### src/rtl/fifo_pkg.sv
// Shared constants and helpers for the parameterised synchronous FIFO.
package fifo_pkg;
    localparam int FWFT_OFF  = 0;
    localparam int FWFT_ON   = 1;
    localparam int TH_MARGIN = 4;

    // Smallest r with 2**r >= n; usable in parameter and port declarations.
    function automatic int clog2(input int n);
        int r;
        r = 0;
        for (int i = 0; i < 31; i++)
            if ((1 << i) < n) r = i + 1;
        return r;
    endfunction
endpackage

### src/rtl/fifo_ram.sv
// FIFO storage: one synchronous write port, one asynchronous read port, no reset.
module fifo_ram
    import fifo_pkg::*;
#(
    parameter int DATA_W = 8,
    parameter int DEPTH  = 64
) (
    input  logic                      clk,
    input  logic                      wr_en,
    input  logic [clog2(DEPTH)-1:0]   wr_addr,
    input  logic [DATA_W-1:0]         wr_data,
    input  logic [clog2(DEPTH)-1:0]   rd_addr,
    output logic [DATA_W-1:0]         rd_data
);
    logic [DATA_W-1:0] mem [DEPTH];

    always_ff @(posedge clk)
        if (wr_en) mem[wr_addr] <= wr_data;

    assign rd_data = mem[rd_addr];
endmodule

### src/rtl/sync_fifo_param.sv
// Synchronous FIFO with wrap-bit pointers, status/threshold flags, sticky errors,
// flush, and a choice of registered or first-word-fall-through read.
module sync_fifo_param
    import fifo_pkg::*;
#(
    parameter int DATA_W    = 8,
    parameter int DEPTH     = 64,
    parameter int AFULL_TH  = DEPTH - TH_MARGIN,
    parameter int AEMPTY_TH = TH_MARGIN,
    parameter int FWFT      = FWFT_OFF
) (
    input  logic                    clk,
    input  logic                    rst,
    input  logic                    flush,
    input  logic                    wr_en,
    input  logic [DATA_W-1:0]       wr_data,
    input  logic                    rd_en,
    input  logic                    clr_err,
    output logic [DATA_W-1:0]       rd_data,
    output logic                    rd_valid,
    output logic                    empty,
    output logic                    full,
    output logic                    almost_full,
    output logic                    almost_empty,
    output logic [clog2(DEPTH):0]   level,
    output logic                    overflow,
    output logic                    underflow
);
    localparam int AW = clog2(DEPTH);
    localparam logic [AW:0] DEPTH_L = DEPTH[AW:0];
    localparam logic [AW:0] AF_L    = AFULL_TH[AW:0];
    localparam logic [AW:0] AE_L    = AEMPTY_TH[AW:0];

    if (DEPTH < 4 || DEPTH > 4096 || (DEPTH & (DEPTH - 1)) != 0) begin : g_bad_depth
        $error("sync_fifo_param: DEPTH must be a power of two in 4..4096");
    end
    if (AEMPTY_TH >= AFULL_TH) begin : g_bad_th
        $error("sync_fifo_param: AEMPTY_TH must be below AFULL_TH");
    end
    if (DATA_W < 1 || DATA_W > 64) begin : g_bad_width
        $error("sync_fifo_param: DATA_W must be in 1..64");
    end

    logic [AW:0]        wr_ptr, rd_ptr;
    logic               wr_acc, rd_acc;
    logic [DATA_W-1:0]  ram_q;

    assign level        = wr_ptr - rd_ptr;
    assign empty        = (level == '0);
    assign full         = (level == DEPTH_L);
    assign almost_full  = (level >= AF_L);
    assign almost_empty = (level <= AE_L);

    // Flush blocks both ports so nothing is committed in the flush cycle.
    assign wr_acc = wr_en && !full  && !flush;
    assign rd_acc = rd_en && !empty && !flush;

    always_ff @(posedge clk or posedge rst) begin
        if (rst) begin
            wr_ptr <= '0;
            rd_ptr <= '0;
        end else if (flush) begin
            wr_ptr <= '0;
            rd_ptr <= '0;
        end else begin
            if (wr_acc) wr_ptr <= wr_ptr + 1'b1;
            if (rd_acc) rd_ptr <= rd_ptr + 1'b1;
        end
    end

    // A new error event takes precedence over a clear in the same cycle.
    always_ff @(posedge clk or posedge rst) begin
        if (rst) begin
            overflow  <= 1'b0;
            underflow <= 1'b0;
        end else begin
            if (wr_en && full && !flush)       overflow <= 1'b1;
            else if (clr_err)                  overflow <= 1'b0;
            if (rd_en && empty && !flush)      underflow <= 1'b1;
            else if (clr_err)                  underflow <= 1'b0;
        end
    end

    fifo_ram #(.DATA_W(DATA_W), .DEPTH(DEPTH)) u_ram (
        .clk     (clk),
        .wr_en   (wr_acc),
        .wr_addr (wr_ptr[AW-1:0]),
        .wr_data (wr_data),
        .rd_addr (rd_ptr[AW-1:0]),
        .rd_data (ram_q)
    );

    if (FWFT == FWFT_ON) begin : g_fwft
        // Gate the head word so an empty FIFO never exposes unwritten memory.
        assign rd_data  = empty ? '0 : ram_q;
        assign rd_valid = !empty;
    end else begin : g_std
        logic [DATA_W-1:0] rd_q;
        logic              rd_v;
        always_ff @(posedge clk or posedge rst) begin
            if (rst) begin
                rd_q <= '0;
                rd_v <= 1'b0;
            end else begin
                rd_v <= rd_acc;
                if (rd_acc) rd_q <= ram_q;
            end
        end
        assign rd_data  = rd_q;
        assign rd_valid = rd_v;
    end
endmodule

### config.mk
export PLATFORM = asap7
export DESIGN_NAME = sync_fifo_param
export DESIGN_NICKNAME = d
export VERILOG_FILES = /design/src/rtl/fifo_pkg.sv /design/src/rtl/fifo_ram.sv /design/src/rtl/sync_fifo_param.sv
export SDC_FILE = /design/constraint.sdc
export NUM_CORES = 1
export LEC_CHECK = 0
export CORE_MARGIN = 1
export CORE_UTILIZATION = 30
export CORNER = BC
export DETAILED_ROUTE_END_ITERATION = 16
export DONT_BUFFER_PORTS = 1
export SYNTH_ARGS = -nofsm -noshare
export SYNTH_HDL_FRONTEND = slang
export SYNTH_SLANG_ARGS = --single-unit
### constraint.sdc
# times in ps, capacitances in fF
create_clock -name clk -period 850 [get_ports clk]
set_clock_uncertainty 5 [all_clocks]
set_input_delay 42.5 -clock clk [delete_from_list [all_inputs] [get_ports clk]]
set_output_delay 42.5 -clock clk [all_outputs]
set_load 1 [all_outputs]
==> flow_summary.ini, run 1 <==
[status]
status = complete, but fails checks
violations = max-slew violations

[cts]
clock_sinks = 537
cts-root-buf = BUFx8
clk_pin_slew_ps = 15
cts_tree = done
clockBufferDepth = 3
htree_levels = 1
clk_latency_ps = 80
postCtsSetupBuffers = 0
cts-buffers-inserted = 29
ctsResizeCount = 0

[synth]
synth-seq-cells = 537
yosys_most_used_dff = DFFHQNx1
synthDistinctLibCells = 47
yosys.area.top_type = DFFHQNx1
syn_avg_cell_area_um2 = 0.122
synth_seq_area_share = 0.403
synthArstFlopShare = 0.0466
synth_compound_area_frac = 0.258
synth_comb_area_leader = compound AO/OA/AOI/OAI gates
synth_top_area_frac = 0.379
yosys_warnings = 1
netlist_area_um2 = 394
synth-simple-area-share = 0.230
synth.top_cells.by_area = DFFHQNx1 (38%), NAND2x1 (9.2%), AO21x1 (7.8%)
synth.most_common_cell = DFFHQNx1
syn_inst = 3226
synthAdderAreaFrac = 0.00152
synth_commonest_cells = DFFHQNx1 (512), NAND2x1 (414), INVx1 (406)
synth_xor_area_frac = 0.00448

[grt]
grt-ovfl-total = 0
grt_max_degree = 120
grt_pass1_vias = 23400
grtUsageTotal = 0.0808
grt_pass1_wl_mm = 14.7

[setup_path]
path_buf_inv = 3
end_kind = flip-flop
cp.required_ps = 917
cp_slowest_cell = DFFASRHQNx1
critical_path.top_delay_family = simple AND/OR/NAND/NOR gates
start_kind = flip-flop
arrival_ps = 713
slowest_delay_ps = 118
critical_path_class = reg2reg
crit_chain = INVx1, AO221x1, OA211x2, NOR3x2, INVx2, OR3x4, INVx5, NOR2x1, OA21x2
cp_max_fo = 106

[pwr]
vdd_ir_drop_max_uv = 2320
power_leakage_nw = 269
power_density_mw_per_mm2 = 6320
power_mw = 2.53

[flow_run]
cap_violations = 0

[route]
via_per_inst = 8.25
ant_nets = 0
first_pass_iters = 4
drc = 0
vias = 28100
wl_per_cell_um = 3.06
drt-total-wl_mm = 10.4
drtIter0Drc = 767

[cells_and_area]
final_area_um2 = 400
register_area_um2 = 159
diodes = 0
fillers = 5822
drive_above_1_share = 0.245
nets = 3062
multi_input_comb_area_um2 = 194
layoutNonFillerInstCount = 3399
syn2layout_area_growth_pct = 1.63

[timing]
period_needed_ps = 646
rsz0062_at_grt = false
setup_tns_ps = 0
setup_viol = 0
whs_ps = 4.60
fmax_mhz = 1550
tightest_slew_ps = 341
finalHoldViolations = 0
slew_headroom = -0.0664
slew_violations = 41
period_share = 0.760

[place]
dp.cells = 3312
post_dp_cell_area_um2 = 384
place.gp.congestion = 0.569
io_buffers = 0
hpwl_mm = 6.04

[die]
initial_utilization = 0.303
die-area_mm2 = 0.00146
core-area_mm2 = 0.00130
die_w_um = 38.2
die_h_um = 38.2
core.rowCount = 133
pin_count = 36

[min_path]
hp-class = in2async
stage by stage:
stage | utilization | worst slack, ps
3_5_place_dp | 0.296 | 230
4_1_cts | 0.308 | 224
3_3_place_gp | 0.296 | 239
2_1_floorplan | - | 437
6_report | 0.308 | 204
5_1_grt | 0.308 | 179
power by group:
part | internal, mW | switching, mW
clock network | 0.438 | 0.349
registers | 1.02 | 0.0342
logic | 0.308 | 0.380
path summary, 6_finish.rpt:
path                                  startpoint               end  slack [ps]  cells past startpoint
worst min-delay path                         rst          rd_valid           5                      2
worst max register to register         wr_ptr[3]   u_ram.mem[9][2]         204                      9
worst min register to register  u_ram.mem[36][1]  u_ram.mem[36][1]          40                      2
worst max-delay path                   wr_ptr[3]   u_ram.mem[9][2]         204                      9
min in group clk                      wr_data[5]  u_ram.mem[43][5]           6                      3
max in group asynchronous                    rst         wr_ptr[0]         795                      2
what timing repair did:
action,CTS,global route
hold buffers,37,0
endpoints found under the hold margin,498,0
setup endpoints to repair,0,0
sequential cells by signal, summed over array words and instances (netlist names):
name and flops:
rd_valid 1, overflow 1, rd_ptr 7, wr_ptr 7
underflow 1, rd_data 8, u_ram.mem 512
layout by cell type, fill, tap and decap left out, types with 26 or more instances in the layout:
cell type and n:
DFFHQNx1 512, NAND2x1 414, INVx1 405, AO21x1 352, AND3x1 309, OA21x2 293
OA211x2 194, OR3x1 181, AND2x2 82, BUFx2 40, BUFx16f 26
kinds of logic (layout without fill, tap and decap cells):
family                   Yosys count  after routing
buffers and inverters            699            515
adder cells (fa/ha/maj)            4              4
other                              1             25
AO/OA/AOI/OAI                    948            948
XOR/XNOR                          11             11
AND/OR/NAND/NOR                 1026           1026
flip-flops                       537            537
area by class of cell:
type / instances / share of cell area
Multi-Input combinational cell: 1989 / 0.486
Inverter: 411 / 0.0453
Tap cell: 333 / 0.0243
Sequential cell: 537 / 0.397
Clock inverter: 2 / 0.000365
Tie cell: 25 / 0.00273
Clock buffer: 48 / 0.0328
Timing Repair Buffer: 54 / 0.0112
per-layer routing:
layer / up-vias / global-route usage / wire [um]
M3: 1670 / 0.164 / 4970
M5: 4 / 0.0107 / 198
M4: 139 / 0.0147 / 999
M7: - / 0 / 0
M2: 15800 / 0.203 / 4210
M6: 0 / 0 / 5
M1: 10400 / - / -
Power figures use the tool's default switching activity.
==> inputs of run 2 (changes only) <==
- clock period: 850 -> 630 ps (I/O delays scaled with it)
==> flow_summary.ini, run 2 (synthesis results as in run 1) <==
[route]
ant_nets = 0
first_pass_iters = 4
vias = 28200
m3_length_mm = 4.93
drc = 0
via_per_inst = 8.28
wl_m4_um = 936
wl_per_cell_um = 3.04
drtIter0Drc = 814
wl_m2_mm = 4.23
drt-total-wl_mm = 10.4

[cells_and_area]
layoutNonFillerInstCount = 3411
syn2layout_area_growth_pct = 1.93
final_cell_mix = DFFHQNx1 (512), NAND2x1 (414), INVx1 (405)
post-route-util = 0.309
diodes = 0
top_register = u_ram.mem
drive_above_1_share = 0.248
largest_reg_flops = 512
final_common_cell = DFFHQNx1
nets = 3070
fillers = 5819

[cts]
clock_sinks = 537
ctsHoldBuffers = 33
htree_levels = 1
cts-root-buf = BUFx8
clockBufferDepth = 3
cts_tree = done
cts-buffers-inserted = 29
clk_latency_ps = 81
postCtsSetupBuffers = 0
ctsResizeCount = 0
clk_pin_slew_ps = 16

[setup_path]
cp.required_ps = 594
r2r_cells = 11
start_kind = flip-flop
arrival_ps = 497
cp_max_fo = 106
critical_path_class = reg2out
end_kind = output pin

[die]
die-area_mm2 = 0.00146
core-area_mm2 = 0.00130
die_w_um = 38.2
pin_count = 36
die_h_um = 38.2
core.rowCount = 133
initial_utilization = 0.303

[min_path]
min_path_cells = 5
hp-class = in2reg

[place]
place.gp.congestion = 0.589
hpwl_mm = 6.13
dp.cells = 3324
io_buffers = 0

[grt]
grt_pass1_vias = 23500
grtUsageTotal = 0.0812
grt_max_degree = 131
grt_pass1_wl_mm = 14.9
grt-ovfl-total = 0

[pwr]
power_density_mw_per_mm2 = 8550
power_leakage_nw = 271
power_mw = 3.43
vdd_ir_drop_max_uv = 3060

[flow_run]
cap_violations = 0

[timing]
slew_headroom = -0.193
setup_tns_ps = 0
slew_violations = 46
period_needed_ps = 533
finalHoldViolations = 0
period_share = 0.846
rsz0062_at_grt = false
tightest_slew_ps = 382
setup_viol = 0
fmax_mhz = 1880

[status]
violations = max-slew violations
status = complete, but fails checks
## run 2: cell count changes in the layout (fill, tap and decap cells not counted), moves of 2 or more
cell / change
BUFx2: -4
BUFx3: +10
BUFx4f: -4
BUFx6f: +2
INVx3: +3
## run 2: worst paths after layout
kind                                  start               end  slack [ps]
max                               rd_ptr[0]              full          97
min                                   rd_en         underflow           6
max reg2reg                       rd_ptr[0]  u_ram.mem[14][1]         113
min reg2reg                u_ram.mem[50][0]  u_ram.mem[50][0]          40
max in group asynchronous               rst        rd_data[1]         553
min in group asynchronous               rst         wr_ptr[2]          10
## run 2: per-stage QoR
stage | setup WS, ps | instance area, um2 | hold slack [ps]
after detailed placement | 130 | 385 | 29.3
after global placement | 139 | 385 | 29.2
after CTS | 102 | 401 | 1.55
final | 96.8 | 401 | 5.90
after global routing | 82.6 | 401 | 4.21
after floorplan | 217 | 395 | 31.9
## run 2: per-layer routing
metal | share of wire | track usage | up-vias
M1 | - | - | 10500
M2 | 0.41 | 0.205 | 16100
M5 | 0.028 | 0.0152 | 6
M4 | 0.090 | 0.0149 | 165
M7 | 0 | 0 | -
M6 | 0 | 0 | 2
M3 | 0.47 | 0.160 | 1549
## run 2: final cells by class
cell class / instances / area [um2] / area share
clock buffer: 44 / 12.5 / 0.0311
clock inverter: 10 / 1.11 / 0.00276
inverter: 411 / 18.1 / 0.0452
multi-input combinational: 1989 / 194 / 0.485
sequential: 537 / 159 / 0.396
tap: 333 / 9.71 / 0.0242
tie: 25 / 1.09 / 0.00273
timing repair buffer: 62 / 5.35 / 0.0133
## run 2: report_power, final
part / switching (mW) / total [mW] / internal [mW] / leakage, nW
registers: 0.0454 / 1.42 / 1.37 / 80.2
clock network: 0.486 / 1.06 / 0.577 / 13.1
logic: 0.524 / 0.948 / 0.424 / 177
## run 2: critical path: stages (launching register included)
cell and delay (ps):
DFFASRHQNx1 49, INVx3 32, NAND2x1 29, FAx1 25, MAJx2 29, MAJx2 21
XOR2x2 26, OR3x1 26, OR3x4 53, INVx5 77
